## src/rtl/aes_gf_pkg.sv

```systemverilog
// Shared GF(2^8) helpers and types for the AES InvMixColumns engine.
package aes_gf_pkg;

    // Reduction constant for x^8 = x^4 + x^3 + x + 1.
    localparam logic [7:0] AES_POLY = 8'h1B;

    typedef logic [7:0] byte_t;

    // Element [3] is s0, the most significant byte of the packed column.
    typedef byte_t [3:0] column_t;

    typedef enum logic [1:0] {
        IDLE,
        RUN,
        DONE
    } state_e;

    // Multiply by x in GF(2^8).
    function automatic byte_t xtime(input byte_t b);
        return {b[6:0], 1'b0} ^ (b[7] ? AES_POLY : 8'h00);
    endfunction

endpackage

```

## src/rtl/inv_mix_column_comb.sv

```systemverilog
// Combinational InvMixColumns for a single 32-bit column (s0 in bits [31:24]).
module inv_mix_column_comb
    import aes_gf_pkg::*;
(
    input  logic [31:0] col_in,
    output logic [31:0] col_out
);

    column_t s;
    byte_t   x2 [4];
    byte_t   x4 [4];
    byte_t   x8 [4];
    byte_t   m9 [4];
    byte_t   mb [4];
    byte_t   md [4];
    byte_t   me [4];

    assign s = column_t'(col_in);

    // Per-byte multiples 9, B, D, E built from an xtime chain.
    always_comb begin
        for (int i = 0; i < 4; i++) begin
            x2[i] = xtime(s[3-i]);
            x4[i] = xtime(x2[i]);
            x8[i] = xtime(x4[i]);
            m9[i] = x8[i] ^ s[3-i];
            mb[i] = x8[i] ^ x2[i] ^ s[3-i];
            md[i] = x8[i] ^ x4[i] ^ s[3-i];
            me[i] = x8[i] ^ x4[i] ^ x2[i];
        end
    end

    // Circulant matrix rows {E,B,D,9} rotated once per output byte.
    always_comb begin
        col_out = {me[0] ^ mb[1] ^ md[2] ^ m9[3],
                   m9[0] ^ me[1] ^ mb[2] ^ md[3],
                   md[0] ^ m9[1] ^ me[2] ^ mb[3],
                   mb[0] ^ md[1] ^ m9[2] ^ me[3]};
    end

endmodule

```

## src/rtl/inv_mix_columns_seq.sv

```systemverilog
// Iterative InvMixColumns engine: COLS_PER_CYCLE columns per RUN cycle, valid/ready in and out.
module inv_mix_columns_seq
    import aes_gf_pkg::*;
#(
    parameter int COLS_PER_CYCLE = 1
) (
    input  logic         clk,
    input  logic         rst,
    input  logic         in_valid,
    output logic         in_ready,
    input  logic [127:0] state_in,
    output logic         out_valid,
    input  logic         out_ready,
    output logic [127:0] state_out,
    output logic         busy
);

    if (COLS_PER_CYCLE != 1 && COLS_PER_CYCLE != 2 && COLS_PER_CYCLE != 4) begin : g_bad_cfg
        $error("inv_mix_columns_seq: COLS_PER_CYCLE must be 1, 2 or 4");
    end

    // col_cnt value of the final group; with 4 columns per cycle this is 0.
    localparam logic [1:0] LAST_GROUP = 2'(4 - COLS_PER_CYCLE);
    // Counter step; wraps to 0 for 4 columns per cycle, which is harmless since N=1.
    localparam logic [1:0] STEP       = 2'(COLS_PER_CYCLE);

    state_e       state_q;
    logic [1:0]   col_cnt_q;
    logic [127:0] work_q;
    logic         out_valid_q;
    logic         busy_q;

    logic [31:0]  grp_in  [COLS_PER_CYCLE];
    logic [31:0]  grp_out [COLS_PER_CYCLE];
    logic [127:0] work_run;
    logic         last_group;

    assign last_group = (col_cnt_q == LAST_GROUP);

    // Pick the column group addressed by col_cnt out of the work register.
    always_comb begin
        for (int j = 0; j < COLS_PER_CYCLE; j++) begin
            grp_in[j] = work_q[127 - 32 * (int'(col_cnt_q) + j) -: 32];
        end
    end

    for (genvar g = 0; g < COLS_PER_CYCLE; g++) begin : g_col
        inv_mix_column_comb u_col (
            .col_in  (grp_in[g]),
            .col_out (grp_out[g])
        );
    end

    // Write the transformed group back in place, leaving other columns untouched.
    always_comb begin
        work_run = work_q;
        for (int j = 0; j < COLS_PER_CYCLE; j++) begin
            work_run[127 - 32 * (int'(col_cnt_q) + j) -: 32] = grp_out[j];
        end
    end

    // Control FSM with registered out_valid/busy; reset discards any partial result.
    always_ff @(posedge clk or posedge rst) begin
        if (rst) begin
            state_q     <= IDLE;
            col_cnt_q   <= '0;
            work_q      <= '0;
            out_valid_q <= 1'b0;
            busy_q      <= 1'b0;
        end else begin
            unique case (state_q)
                IDLE: begin
                    if (in_valid) begin
                        work_q    <= state_in;
                        col_cnt_q <= '0;
                        busy_q    <= 1'b1;
                        state_q   <= RUN;
                    end
                end
                RUN: begin
                    work_q    <= work_run;
                    col_cnt_q <= col_cnt_q + STEP;
                    if (last_group) begin
                        out_valid_q <= 1'b1;
                        state_q     <= DONE;
                    end
                end
                DONE: begin
                    if (out_ready) begin
                        out_valid_q <= 1'b0;
                        if (in_valid) begin
                            // Back-to-back: hand off and start the next state immediately.
                            work_q    <= state_in;
                            col_cnt_q <= '0;
                            state_q   <= RUN;
                        end else begin
                            busy_q  <= 1'b0;
                            state_q <= IDLE;
                        end
                    end
                end
                default: begin
                    out_valid_q <= 1'b0;
                    busy_q      <= 1'b0;
                    col_cnt_q   <= '0;
                    state_q     <= IDLE;
                end
            endcase
        end
    end

    // Ready is combinational from out_ready only, never from in_valid.
    always_comb begin
        in_ready = (state_q == IDLE) || ((state_q == DONE) && out_ready);
    end

    assign out_valid = out_valid_q;
    assign busy      = busy_q;
    assign state_out = work_q;

endmodule

```

## config.mk

```make
export PLATFORM = asap7
export DESIGN_NAME = inv_mix_columns_seq
export DESIGN_NICKNAME = d
export VERILOG_FILES = /design/src/rtl/aes_gf_pkg.sv /design/src/rtl/inv_mix_column_comb.sv /design/src/rtl/inv_mix_columns_seq.sv
export SDC_FILE = /design/constraint.sdc
export NUM_CORES = 1
export LEC_CHECK = 0
export BUFFER_PORTS_ARGS = -buffer_cell BUFx3_ASAP7_75t_R
export CORE_ASPECT_RATIO = 1.4
export CORE_MARGIN = 1
export CORE_UTILIZATION = 33
export CORNER = WC
export DETAILED_ROUTE_END_ITERATION = 7
export GPL_TIMING_DRIVEN = 0
export MAX_ROUTING_LAYER = M5
export PLACE_DENSITY_LB_ADDON = 0.08
export SYNTH_ARGS = -nofsm -noshare
export SYNTH_HDL_FRONTEND = slang
export SYNTH_SLANG_ARGS = --single-unit
```

## constraint.sdc

```tcl
# times in ps, capacitances in fF
create_clock -name clk -period 1930 [get_ports clk]
set_input_delay 96.5 -clock clk [delete_from_list [all_inputs] [get_ports clk]]
set_output_delay 96.5 -clock clk [all_outputs]
set_load 1 [all_outputs]
```

## asap7_excerpts/config.mk

```make
# Excerpt of asap7/config.mk
# A value set with ?= is a default, which the design's own settings replace.
export DONT_USE_CELLS          = *x1p*_ASAP7* *xp*_ASAP7*
export DONT_USE_CELLS          += SDF* ICG*
export MIN_ROUTING_LAYER       ?= M2
export MIN_CLK_ROUTING_LAYER   ?= M4
export MAX_ROUTING_LAYER       ?= M7
```

## asap7_excerpts/tech.lef

```lef
# Excerpt of asap7/lef/asap7_tech_1x_201209.lef
LAYER M2
  TYPE ROUTING ;
  DIRECTION HORIZONTAL ;
  WIDTH 0.018 ;
  PITCH 0.045 0.036 ;
END M2
LAYER M3
  TYPE ROUTING ;
  DIRECTION VERTICAL ;
  PITCH 0.036 ;
  WIDTH 0.018 ;
END M3
LAYER M4
  TYPE ROUTING ;
  DIRECTION HORIZONTAL ;
  PITCH 0.048 ;
  WIDTH 0.024 ;
END M4
LAYER M5
  TYPE ROUTING ;
  DIRECTION VERTICAL ;
  PITCH 0.048 ;
  WIDTH 0.024 ;
END M5
LAYER M6
  TYPE ROUTING ;
  DIRECTION HORIZONTAL ;
  PITCH 0.064 ;
  WIDTH 0.032 ;
END M6
LAYER M7
  TYPE ROUTING ;
  DIRECTION VERTICAL ;
  PITCH 0.064 ;
  WIDTH 0.032 ;
  TYPE ROUTING ;
  DIRECTION VERTICAL ;
END M7
# Excerpt of asap7/lef/asap7sc7p5t_28_R_1x_220121a.lef
SITE asap7sc7p5t
  CLASS CORE ;
  SIZE 0.054 BY 0.270 ;
END asap7sc7p5t
```

## asap7_excerpts/setRC.tcl

```tcl
# Excerpt of asap7/setRC.tcl
# kohm/um and fF/um, for estimates until the routed wires are extracted.
set_layer_rc -layer M2 -resistance 4.62311E-02 -capacitance 1.84542E-01
set_layer_rc -layer M3 -resistance 3.63251E-02 -capacitance 1.53955E-01
set_layer_rc -layer M4 -resistance 2.03083E-02 -capacitance 1.89434E-01
set_layer_rc -layer M5 -resistance 1.93005E-02 -capacitance 1.71593E-01
set_layer_rc -layer M6 -resistance 1.18619E-02 -capacitance 1.76146E-01
set_layer_rc -layer M7 -resistance 1.25311E-02 -capacitance 1.47030E-01
set_wire_rc -signal -resistance 3.23151E-02 -capacitance 1.73323E-01
set_wire_rc -clock -resistance 5.13971E-02 -capacitance 1.44549E-01
```

## asap7_excerpts/cells.lib

```liberty
/* Parts of the Liberty data used for synthesis and timing (excerpt, values as in the source). It
   holds, for a selection of cell families, the type with the most instances after synthesis (run
   1). It also covers part of the worst setup path after synthesis (run 1). Delay tables are given
   for some arcs of that path, cut to the rows and columns near its slews and loads. Where several
   tables fit an arc's edges, the slowest sets its delay; tables that set no delay on this path are
   left out. All files have the units and conditions of the first. Other cells, attributes and
   tables are omitted. */
/* asap7/lib/NLDM/asap7sc7p5t_INVBUF_RVT_SS_nldm_220122.lib.gz */
library (asap7sc7p5t_INVBUF_RVT_SS_nldm_211120) {
  delay_model : table_lookup;
  capacitive_load_unit (1,ff);
  leakage_power_unit : "1pW";
  time_unit : "1ps";
  voltage_unit : "1V";
  nom_temperature : 100;
  nom_voltage : 0.63;
  operating_conditions (PVT_0P63V_100C) {
    process : 1;
    temperature : 100;
    voltage : 0.63;
  }
  lu_table_template (delay_template_7x7_x1) {
    variable_1 : input_net_transition;
    variable_2 : total_output_net_capacitance;
  }
  cell (BUFx3_ASAP7_75t_R) {
    area : 0.08748;
    pin (Y) {
      direction : output;
      function : "A";
      max_capacitance : 92.16;
      timing () {
        related_pin : "A";
        timing_sense : positive_unate;
        timing_type : combinational;
        cell_fall (delay_template_7x7_x1) {
          index_1 ("5, 10, 20");
          index_2 ("2.88, 5.76");
          values ( \
            "28.1881, 33.8516", \
            "29.8185, 35.4588", \
            "33.4763, 39.1304" \
          );
        }
      }
    }
    pin (A) {
      direction : input;
      capacitance : 0.587707;
      rise_capacitance : 0.587656;
      fall_capacitance : 0.587707;
    }
  }
  cell (INVx1_ASAP7_75t_R) {
    area : 0.04374;
    leakage_power () {
      value : 707.158;
    }
    pin (Y) {
      direction : output;
      function : "!A";
      max_capacitance : 46.08;
    }
    pin (A) {
      direction : input;
      capacitance : 0.578766;
      rise_capacitance : 0.578766;
      fall_capacitance : 0.578112;
    }
  }
}
/* asap7/lib/NLDM/asap7sc7p5t_OA_RVT_SS_nldm_211120.lib.gz */
library (asap7sc7p5t_OA_RVT_SS_nldm_211120) {
  lu_table_template (delay_template_7x7_x1) {
    variable_1 : input_net_transition;
    variable_2 : total_output_net_capacitance;
  }
  cell (OA211x2_ASAP7_75t_R) {
    area : 0.11664;
    pin (Y) {
      direction : output;
      function : "(A1 * B * C) + (A2 * B * C)";
      max_capacitance : 92.16;
      timing () {
        related_pin : "A2";
        timing_sense : positive_unate;
        timing_type : combinational;
        cell_fall (delay_template_7x7_x1) {
          index_1 ("10, 20, 40");
          index_2 ("1.44, 2.88");
          values ( \
            "50.0065, 56.1222", \
            "52.4528, 58.554", \
            "58.2497, 64.3504" \
          );
        }
      }
    }
    pin (A1) {
      direction : input;
      capacitance : 0.452518;
      rise_capacitance : 0.450054;
      fall_capacitance : 0.452518;
    }
    pin (A2) {
      direction : input;
      capacitance : 0.481403;
      rise_capacitance : 0.481403;
      fall_capacitance : 0.480953;
    }
    pin (B) {
      direction : input;
      capacitance : 0.364942;
      rise_capacitance : 0.364942;
      fall_capacitance : 0.359935;
    }
    pin (C) {
      direction : input;
      capacitance : 0.375156;
      rise_capacitance : 0.375156;
      fall_capacitance : 0.368269;
    }
  }
}
/* asap7/lib/NLDM/asap7sc7p5t_SEQ_RVT_SS_nldm_220123.lib */
library (asap7sc7p5t_SEQ_RVT_SS_nldm_220123) {
  lu_table_template (delay_template_7x7) {
    variable_1 : input_net_transition;
    variable_2 : total_output_net_capacitance;
  }
  cell (DFFASRHQNx1_ASAP7_75t_R) {
    area : 0.37908;
    leakage_power () {
      value : 4004.39;
    }
    pin (QN) {
      direction : output;
      function : "IQN";
      max_capacitance : 46.08;
      timing () {
        related_pin : "CLK";
        timing_sense : non_unate;
        timing_type : rising_edge;
        cell_fall (delay_template_7x7) {
          index_1 ("5, 10, 20");
          index_2 ("1.44, 2.88");
          values ( \
            "89.6984, 103.894", \
            "91.5516, 105.75", \
            "95.2297, 109.433" \
          );
        }
      }
    }
    pin (CLK) {
      direction : input;
      capacitance : 0.433982;
      rise_capacitance : 0.433982;
      fall_capacitance : 0.433396;
    }
    pin (D) {
      direction : input;
      capacitance : 0.527811;
      rise_capacitance : 0.527811;
      fall_capacitance : 0.521693;
    }
    pin (RESETN) {
      direction : input;
      capacitance : 0.704025;
      rise_capacitance : 0.704025;
      fall_capacitance : 0.701066;
    }
    pin (SETN) {
      direction : input;
      capacitance : 1.02641;
      rise_capacitance : 1.02641;
      fall_capacitance : 1.0259;
    }
    ff (IQN,IQNN) {
      clear : "!SETN";
      clocked_on : "CLK";
      next_state : "!D";
      preset : "!RESETN";
    }
  }
}
/* asap7/lib/NLDM/asap7sc7p5t_SIMPLE_RVT_SS_nldm_211120.lib.gz */
library (asap7sc7p5t_SIMPLE_RVT_SS_nldm_211120) {
  lu_table_template (delay_template_7x7_x1) {
    variable_1 : input_net_transition;
    variable_2 : total_output_net_capacitance;
  }
  cell (AND3x1_ASAP7_75t_R) {
    area : 0.08748;
    leakage_power () {
      value : 1507.8;
    }
    pin (Y) {
      direction : output;
      function : "(A * B * C)";
      max_capacitance : 46.08;
    }
    pin (A) {
      direction : input;
      capacitance : 0.548668;
      rise_capacitance : 0.547046;
      fall_capacitance : 0.548668;
    }
    pin (B) {
      direction : input;
      capacitance : 0.511133;
      rise_capacitance : 0.511133;
      fall_capacitance : 0.501984;
    }
    pin (C) {
      direction : input;
      capacitance : 0.510343;
      rise_capacitance : 0.510343;
      fall_capacitance : 0.499426;
    }
  }
  cell (NOR2x1_ASAP7_75t_R) {
    area : 0.08748;
    pin (Y) {
      direction : output;
      function : "(!A * !B)";
      max_capacitance : 46.08;
      timing () {
        related_pin : "B";
        timing_sense : negative_unate;
        timing_type : combinational;
        cell_rise (delay_template_7x7_x1) {
          index_1 ("10, 20, 40");
          index_2 ("2.88, 5.76, 11.52, 23.04");
          values ( \
            "27.5688, 45.9378, 82.7083, 155.675", \
            "30.6211, 48.9933, 85.4895, 158.619", \
            "36.9603, 55.316, 91.9271, 164.929" \
          );
        }
      }
    }
    pin (A) {
      direction : input;
      capacitance : 0.940205;
      rise_capacitance : 0.913092;
      fall_capacitance : 0.940205;
    }
    pin (B) {
      direction : input;
      capacitance : 0.955654;
      rise_capacitance : 0.955654;
      fall_capacitance : 0.953931;
    }
  }
  cell (XNOR2x1_ASAP7_75t_R) {
    area : 0.17496;
    pin (Y) {
      direction : output;
      function : "(A * B) + (!A * !B)";
      max_capacitance : 46.08;
      timing () {
        related_pin : "B";
        timing_sense : positive_unate;
        timing_type : combinational;
        when : "A";
        cell_rise (delay_template_7x7_x1) {
          index_1 ("5, 10, 20");
          index_2 ("1.44, 2.88");
          values ( \
            "31.0826, 36.6567", \
            "32.4205, 38.011", \
            "34.9456, 40.5336" \
          );
        }
      }
    }
    pin (A) {
      direction : input;
      capacitance : 1.3931;
      rise_capacitance : 1.38115;
      fall_capacitance : 1.3931;
    }
    pin (B) {
      direction : input;
      capacitance : 1.40192;
      rise_capacitance : 1.39616;
      fall_capacitance : 1.40192;
    }
  }
  cell (XNOR2x2_ASAP7_75t_R) {
    area : 0.16038;
    leakage_power () {
      value : 3279.96;
    }
    pin (Y) {
      direction : output;
      function : "(A * B) + (!A * !B)";
      max_capacitance : 92.16;
      timing () {
        related_pin : "B";
        timing_sense : negative_unate;
        timing_type : combinational;
        when : "!A";
        cell_fall (delay_template_7x7_x1) {
          index_1 ("20, 40, 80, 160, 320");
          index_2 ("1.44, 2.88");
          values ( \
            "55.9515, 61.5495", \
            "61.3654, 66.9726", \
            "69.093, 74.6678", \
            "80.7825, 86.3606", \
            "97.6364, 103.203" \
          );
        }
      }
    }
    pin (A) {
      direction : input;
      capacitance : 0.902191;
      rise_capacitance : 0.901377;
      fall_capacitance : 0.902191;
    }
    pin (B) {
      direction : input;
      capacitance : 0.858791;
      rise_capacitance : 0.858791;
      fall_capacitance : 0.773648;
    }
  }
}
```

# Word level (Yosys, flattened, before mapping)
# Cells that the tools add are included.
# W data, S select, Z words.
[op_classes]
n_mux = 31
shift = 3
n_eq_ne = 7
addsub = 3
bitwise_logic = 50
reduce_logical = 8
[op_table]
columns = ["op", "n"]
rows = [
  ["$pmux W128 S3", 1],
  ["$xor A8 B8 Y8", 48],
  ["$mux W128", 2],
  ["$shift A32 B33 Y159 const A", 1],
  ["$shiftx A159 B8 Y32", 1],
  ["$shiftx A32 B33 Y159", 1],
  ["$bwmux W128", 1],
  ["$mux W5", 12],
  ["$neg A8 Y33", 1],
  ["$pmux W2 S3", 2],
  ["$mux W2", 5],
  ["$ne A2 B2 Y1 const B", 4],
  ["$sub A7 B7 Y8 const A", 1],
  ["$mux W1", 6],
  ["$pmux W1 S3", 2],
  ["$reduce_and A3 Y1", 2],
  ["$eq A2 B2 Y1 const B", 2],
  ["$reduce_and A4 Y1", 1],
  ["$reduce_bool A3 Y1", 1],
  ["$add A2 B1 Y2 const B", 1],
  ["$eq A2 B1 Y1 const B", 1],
  ["$logic_not A2 Y1", 1],
  ["$not A1 Y1", 2],
  ["$reduce_and A2 Y1", 1],
  ["2 further kinds", 2],
]
[word_totals]
output_inout_bits = 131
word_cells = 107
in_bits = 132
reg_bits = 134

# Logic depth before layout (Yosys ltp)
# Gate-level depths: netlist (run 1).
[depth]
word_depth = 16
depth_mapped = 13
mapped_depth_nobuf = 10

# Hierarchy
# A second synthesis (run 1) with hierarchy kept.
[hier_totals]
hier_cells = 1093
hier_area_um2 = 158.849
[by_module_without_submodules]
columns = ["mod", "seq_area_each_um2", "cells_per_inst", "area_each_um2", "instances"]
rows = [
  ["inv_mix_columns_seq", 50.797, 873, 123.230, 1],
  ["inv_mix_column_comb", 0.000, 220, 35.619, 1],
]

# Worst setup path after synthesis (run 1)
# Ideal clock, no wire load.
[synth_path]
path_type = "flip-flop to flip-flop"
startpoint = "register col_cnt_q[0]"
endpoint = "register work_q[61], in the netlist state_out[61]"
synth_period_minus_slack_ps = 673.8
arrival_ps = 640.8
t_required_ps = 1897.0
stages_incl_launch_ff = 13
n_path_buf = 3
setup_time_ps = 33.0
path_slack_ps = 1256.2
path_cell_list = "DFFASRHQNx1 BUFx12f BUFx3 OA211x2 NOR2x1 XNOR2x2 XNOR2x1 XNOR2x2 XOR2x2 XNOR2x1 XNOR2x1 OA211x2 BUFx3"
[synth_between]
elab_chain_len = 14
word_cells_on_any_way = 67
classes_between = "add/sub (2); shift (3); mux (14); bitwise (48)"
[synth_lines]
columns = ["item", "line_no", "text"]
rows = [
  ["from (decl)", "inv_mix_columns_seq.sv:28", "logic [1:0] col_cnt_q;"],
  ["from (signal assigned)", "inv_mix_columns_seq.sv:82", "col_cnt_q <= col_cnt_q + STEP;"],
  ["$sub A7 B7 Y8 *", "inv_mix_columns_seq.sv:43, inv_mix_columns_seq.sv:58", ""],
  ["$shiftx A159 B8 Y32", "inv_mix_columns_seq.sv:43", "grp_in[j] = work_q[127 - 32 * (int'(col_cnt_q) + j) -: 32];"],
  ["$xor A8 B8 Y8 / $mux W5 (equally long branches) (2 in a row)", "aes_gf_pkg.sv:20", "return {b[6:0], 1'b0} ^ (b[7] ? AES_POLY : 8'h00);"],
  ["$mux W5 / $xor A8 B8 Y8 (equally long branches)", "aes_gf_pkg.sv:20", ""],
  ["$xor A8 B8 Y8", "aes_gf_pkg.sv:20", ""],
  ["$xor A8 B8 Y8, on equally long branches (2 in a row)", "inv_mix_column_comb.sv:27, inv_mix_column_comb.sv:28, inv_mix_column_comb.sv:29", ""],
  ["$xor A8 B8 Y8, on equally long branches (3 in a row)", "-", ""],
  ["$shiftx A32 B33 Y159", "inv_mix_columns_seq.sv:58", "work_run[127 - 32 * (int'(col_cnt_q) + j) -: 32] = grp_out[j];"],
  ["$bwmux W128 *", "inv_mix_columns_seq.sv:58", ""],
  ["$pmux W128 S3 *", "inv_mix_columns_seq.sv:71", "unique case (state_q)"],
  ["to (signal assigned)", "inv_mix_columns_seq.sv:74", "work_q <= state_in;"],
  ["to (signal assigned)", "inv_mix_columns_seq.sv:81", "work_q <= work_run;"],
  ["to (signal assigned)", "inv_mix_columns_seq.sv:93", "work_q <= state_in;"],
  ["to (decl)", "inv_mix_columns_seq.sv:29", "logic [127:0] work_q;"],
]
# Every way passes the cells marked *; elsewhere a longest branch is shown, timed or not.
# A chain may end at the register's enable or synchronous reset.

# Worst setup path in the final report (run 1)
[layout_path]
startpoint = "register col_cnt_q[1]"
endpoint = "register work_q[100], in the netlist state_out[100]"
# The elaborated chain is that of the path after synthesis.

# Cells and area after synthesis (run 1), for the excerpt's cell types
[synth_cell_usage]
columns = ["cell", "n", "total_area_um2"]
rows = [
  ["DFFASRHQNx1", 134, 50.797],
  ["INVx1", 134, 5.861],
  ["XNOR2x2", 133, 21.331],
  ["AND3x1", 82, 7.173],
  ["OA211x2", 72, 8.398],
  ["NOR2x1", 58, 5.074],
  ["XNOR2x1", 29, 5.074],
  ["BUFx3", 7, 0.612],
  ["types not in the excerpt (23)", 399, 44.513],
  ["total", 1048, 148.833],
]

# Slew, load and delay along the worst setup path after synthesis (run 1)
# Ideal clock, no wire load.
[synth_path_start]
path_type = "flip-flop to flip-flop"
launch_clk_at_ps = 0.0
[synth_path_arcs]
columns = ["cell", "pins", "edge_in_out", "input_slew_ps", "fanout", "load_fF", "cell_delay_ps", "out_arrival_ps"]
rows = [
  ["DFFASRHQNx1", "CLK->QN", "rise->fall", 0.0, 2, 2.76, 100.9, 100.9],
  ["BUFx12f", "A->Y", "fall->fall", 58.9, 10, 10.12, 43.4, 144.2],
  ["BUFx3", "A->Y", "fall->fall", 18.4, 10, 5.61, 38.2, 182.5],
  ["OA211x2", "A2->Y", "fall->fall", 26.0, 1, 0.95, 52.1, 234.6],
  ["NOR2x1", "B->Y", "fall->rise", 22.0, 7, 6.14, 52.0, 286.6],
  ["XNOR2x2", "B->Y", "rise->fall", 92.3, 1, 1.39, 70.7, 357.4],
  ["XNOR2x1", "A->Y", "fall->rise", 19.4, 1, 0.86, 19.9, 377.2],
  ["XNOR2x2", "B->Y", "rise->fall", 27.0, 2, 1.69, 58.8, 436.1],
  ["XOR2x2", "A->Y", "fall->rise", 20.2, 1, 1.40, 52.4, 488.5],
  ["XNOR2x1", "B->Y", "rise->rise", 19.8, 2, 2.28, 38.2, 526.6],
  ["XNOR2x1", "A->Y", "rise->rise", 47.7, 4, 1.90, 45.2, 571.8],
  ["OA211x2", "A1->Y", "rise->rise", 42.2, 1, 0.59, 45.3, 617.1],
  ["BUFx3", "A->Y", "rise->rise", 17.1, 1, 0.53, 23.7, 640.8],
]
[synth_capture]
arrival_ps = 640.8
t_required_ps = 1897.0
path_slack_ps = 1256.2

==> results of run 1 <==
## cells in the mapped netlist, drive strengths merged
master | n | share of area [%]
OR4 | 1 | 0.069
AO221 | 90 | 8.9
AOI21 | 4 | 0.31
OA211 | 72 | 5.6
NOR2 | 64 | 4.0
OA21 | 30 | 2.1
INV | 135 | 4.0
OA22 | 1 | 0.098
OR2 | 10 | 0.59
AND2 | 4 | 0.24
XNOR2 | 162 | 18
BUF | 80 | 4.7
OR3 | 22 | 1.3
TIEHI | 1 | 0.029
AO21 | 42 | 2.5
NAND2 | 68 | 4.0
OAI21 | 1 | 0.078
AO32 | 1 | 0.078
XOR2 | 44 | 4.8
DFFASRHQN | 134 | 34
AND3 | 82 | 4.8
## cells by family (layout without fill, tap and decap cells)
family / count (synthesis) / after routing / synth area share, %
flops: 134 / 134 / 34.1
compound gates: 241 / 241 / 19.6
other cells: 1 / 134 / 0.0294
simple gates: 251 / 251 / 15.0
buf+inv: 215 / 514 / 8.68
xor+xnor: 206 / 206 / 22.5
## layout by cell type, fill, tap and decap left out, drive strengths merged
master	Yosys	routed
AO32	1	1
AND3	82	82
AO21	42	42
XNOR2	162	162
XOR2	44	44
NOR2	64	64
OR4	1	1
OA22	1	1
OA21	30	30
OR3	22	22
DFFASRHQN	134	134
AO221	90	90
AOI21	4	4
AND2	4	4
INV	135	144
OAI21	1	1
BUF	80	368
OR2	10	10
TIEHI	1	134
CKINVDC	0	2
OA211	72	72
NAND2	68	68
## sequential cells by signal (all words and copies together) (netlist names)
name       cells
state_out    128
col_cnt_q      2
state_q        2
busy           1
out_valid      1
## critical path: stages, from the launching register on
cell and delay, ps:
DFFASRHQNx1 110, INVx2 49, BUFx2 70, BUFx2 66, OA211x2 55, NOR2x1 35
XOR2x2 60, XNOR2x2 58, XOR2x2 70, XNOR2x2 69, XNOR2x1 53, AO221x2 64
## routing by layer
layer,vias up,GRT usage [%],wire [um]
M7,-,-,0
M6,0,-,0
M5,0,3.29,208
M4,141,3.44,533
M3,888,26.7,2870
M2,7146,28.6,2170
M1,4196,-,-
## final cells by class
type,count,area (um^2)
timing repair buffer,267,24.3
fill,2379,252
tie,134,5.86
inverter,135,5.96
sequential,134,50.8
clock inverter,11,1.50
clock buffer,21,5.93
buffer,80,7.00
multi-input combinational,698,85.1
tap,184,5.37
## timing repair
action / CTS / global route
hold buffers: 1 / 0
setup buffers: 0 / 0
hold endpoints to repair: 1 / 0
gates resized for setup: 0 / 0
## worst paths after layout
check	start	endpoint	slack [ps]	cells after the start
max reg2reg	col_cnt_q[1]	state_out[100]	1124	11
min in group clk	state_in[62]	state_out[62]	10	3
max in group asynchronous	rst	state_out[82]	1728	6
min reg2reg	state_out[47]	state_out[47]	103	1
max	col_cnt_q[1]	state_out[100]	1124	11
min	rst	state_out[101]	7	3
## metrics by stage
step / std cells / hold WS, ps / cell area, um^2 / util [%] / setup WS, ps
3_3_place_gp: 1627 / 105 / 183 / 41.2 / 942
6_report: 1664 / 6.85 / 192 / 43.2 / 1124
3_5_place_dp: 1631 / 102 / 184 / 41.5 / 1142
2_1_floorplan: 1181 / 89.1 / 155 / - / 1196
4_1_cts: 1664 / 2.73 / 192 / 43.2 / 1136
5_1_grt: 1664 / 1.15 / 192 / 43.2 / 1117
==> metrics.txt, run 1 <==
status completed; vias after detailed routing 12400; Worst-Skew Late Latency 116 ps; Seq/Total Area, Yosys 34.1%; Final min period 806 ps; period utilisation layout 41.8%; Avg WL per Cell 3.47 um; critical path class flop to flop; Hold WC Path Type input pin to asynchronous set/reset pin; Mapped Cells 1048; first-pass GRT wire length 7740 um; DRT iter0 DRCs 409; Post-DRT Antenna Nets 0; row count 92; Slew Viols, Final 0; Horiz. Die Dim 19.9 um; setup tns final 0 ps; Finish-stage setup viols 0; Residual DRC 0; TritonCTS clock tree done; Die Area 541 um^2; RePlAce Congestion 0.679; Clock Skew 9.63 ps; Rel. slew slack 55.9%; Port Buffers 262; Die H 27.1 um; Max-Cap Viols 0; synthesis-to-finish area growth 28.8%; Nets 1599; clk sinks 134; Slew @ Worst Pin 141 ps; Core ar. 444 um^2; RSZ-0062 raised after global routing no; synthesized cell area 149 um^2; Fin. Hold Viols 0; fmax 1240 MHz; CTS buffer count 17; Routed WL 5780 um; Detailed Place HPWL 4590 um; Clock Pin Slew Worst Setup and Hold Paths 20 ps; number of global-route vias before repair 11000; H-tree lvl count 4; Worst Path Arrival 885 ps; CP Launch Type flop; Ys Warns 1; vias per inst 7.43; Setup crit end kind flop; Netlist cell types 31; Root Driver BUFx8; register bit total from synthesis 134; gr usage total 16.6%; DRT Pass-1 Iters 4; maximum number of pins on one net before global-route repair 37; Critical Path RT 2009 ps; crit-path max FO 10; # diodes 0; Initial Utilization 33.5%; Avg Cell Area, Syn 0.142 um^2; clk buf depth 2; gr ovfl total 0; share of cells above drive strength 1 46.4%; IO Count 263
Power of run 1 is left out: the tool's default activity adds up to more than one toggle a clock period on the data nets, which glitch-free logic cannot reach.
==> run 2: changes to the inputs <==
clock period = 670 ps   (was 1930 ps; I/O delays follow)
==> metrics.txt, run 2 (synthesized netlist as in run 1, its figures left out) <==
maximum number of pins on one net before global-route repair 51; Routed WL 6130 um; fmax 1370 MHz; Clock Pin Slew Worst Setup and Hold Paths 20 ps; period utilisation layout 109%; Clock Skew 8.72 ps; layout filler cell count 2460; Detailed Place HPWL 4570 um; CP Launch Type flop; area of the multi-input gates 86.6 um^2; Die H 27.1 um; Crit Reg-Reg Startpoint col_cnt_q[0]; Initial Utilization 33.5%; Avg WL per Cell 3.11 um; commonest non-fill, non-tap cell in the layout BUFx2; Post-Layout Cell Count 1970; row count 92; Setup crit end kind flop; DRT iter0 DRCs 350; clk buf depth 2; IO Count 263; Fin. Hold Viols 0; share of cells above drive strength 1 57.0%; RePlAce Congestion 0.684; M3 wire length 3110 um; FF-to-FF End state_out[68]; vias per inst 7.03; crit-path max FO 9; M4 WL 578 um; gr usage total 17.5%; hold_sp in_valid; DRT Pass-1 Iters 4; final hold slack 4.95 ps; Finish-stage setup viols 111; clk sinks 134; Slew Viols, Final 0; Nets 1906; Core ar. 444 um^2; TritonCTS clock tree done; failing checks negative setup slack; Post-DRT Antenna Nets 0; Die Area 541 um^2; Rel. slew slack 32.3%; gr ovfl total 0; Slew @ Worst Pin 217 ps; Horiz. Die Dim 19.9 um; Max-Cap Viols 0; Residual DRC 0; M2 Wirelength 2240 um; Setup WS post-layout -57.5 ps; Register Area 50.8 um^2; synthesis-to-finish area growth 46.6%; Root Driver BUFx8; RSZ-0062 raised after global routing yes; most frequent cells in the layout BUFx2, BUFx3, DFFASRHQNx1, TIEHIx1; Worst-Skew Late Latency 115 ps; H-tree lvl count 4; status finished with violations; Worst Path Arrival 806 ps; Worst Hold End busy; max reg flops 128; Hold WC Path Type input pin to flop; Worst R2R Path Depth 12; critical path class flop to flop; number of global-route vias before repair 12200; Util after Layout 49.1%; Cells after DPL 1629; vias after detailed routing 13800; Final min period 727 ps; Port Buffers 262; flop2flop setup slack -57 ps; # diodes 0; CTS buffer count 17; Critical Path RT 749 ps; first-pass GRT wire length 8280 um; WHS Path Cells 4
-- run 2: cell count changes in the layout (fill, tap and decap cells not counted), moves of 4 or more --
cell	previous run	this run
NOR2x1	58	33
BUFx6f	5	25
BUFx4f	2	7
BUFx12f	3	9
BUFx2	64	326
BUFx16f	20	16
NOR2x2	6	31
BUFx3	269	284
-- run 2: worst max path at each step --
stage	cells after the start	start	slack (ps)	end
3_3_place_gp	11	col_cnt_q[1]	-108	state_out[68]
2_1_floorplan	11	col_cnt_q[0]	3	state_out[100]
4_1_cts	12	col_cnt_q[0]	-46	state_out[68]
5_1_grt	12	col_cnt_q[0]	-63	state_out[68]
3_5_place_dp	11	col_cnt_q[1]	-111	state_out[68]
6_report	12	col_cnt_q[0]	-57	state_out[68]
-- run 2: critical path, stage by stage, from the launching register on --
cell and delay (ps):
DFFASRHQNx1 98, BUFx12 57, BUFx12f 34, BUFx12f 30, OA211x2 59, NOR2x2 21
XNOR2x2 62, XNOR2x1 37, XOR2x1 43, XOR2x2 60, XNOR2x2 64, XNOR2x1 55
AO221x2 59
-- run 2: final cells by class --
| cell class | count | area share (%) |
|---|---|---|
| inverters | 135 | 2.75 |
| multi-input cells | 698 | 39.7 |
| repair buffers | 574 | 22.1 |
| well taps | 184 | 2.46 |
| clock inverters | 9 | 0.374 |
| flip-flops and latches | 134 | 23.3 |
| clock buffers | 22 | 2.81 |
| plain buffers | 80 | 3.86 |
| tie cells | 134 | 2.69 |
-- run 2: metrics by stage --
stage / setup slack [ps] / cell area [um^2] / TNS (ps)
after CTS: -46.1 / 217 / -2044
after floorplan: 2.65 / 155 / 0
final: -57.5 / 218 / -2944
after global placement: -108 / 183 / -6289
after detailed placement: -111 / 184 / -6668
after global routing: -62.7 / 218 / -4070
-- run 2: what timing repair did --
action | CTS | global route
hold endpoints to repair | 146 | 1
gates resized for setup | 75 | 7
cloned | 2 | 2
setup buffers | 85 | 9
pin swaps | 121 | 13
endpoints found under the setup margin | 128 | 124
hold buffers | 211 | 1
-- run 2: layer usage --
metal | vias to the layer above | share of wire [%] | global-route usage (%)
M1 | 4806 | - | -
M2 | 7864 | 37 | 30.2
M3 | 1022 | 51 | 28.8
M4 | 157 | 9.4 | 2.93
M5 | 0 | 3.1 | 3.26
M6 | 0 | 0 | -
M7 | - | 0 | -
Power of run 2 is left out for the same reason.
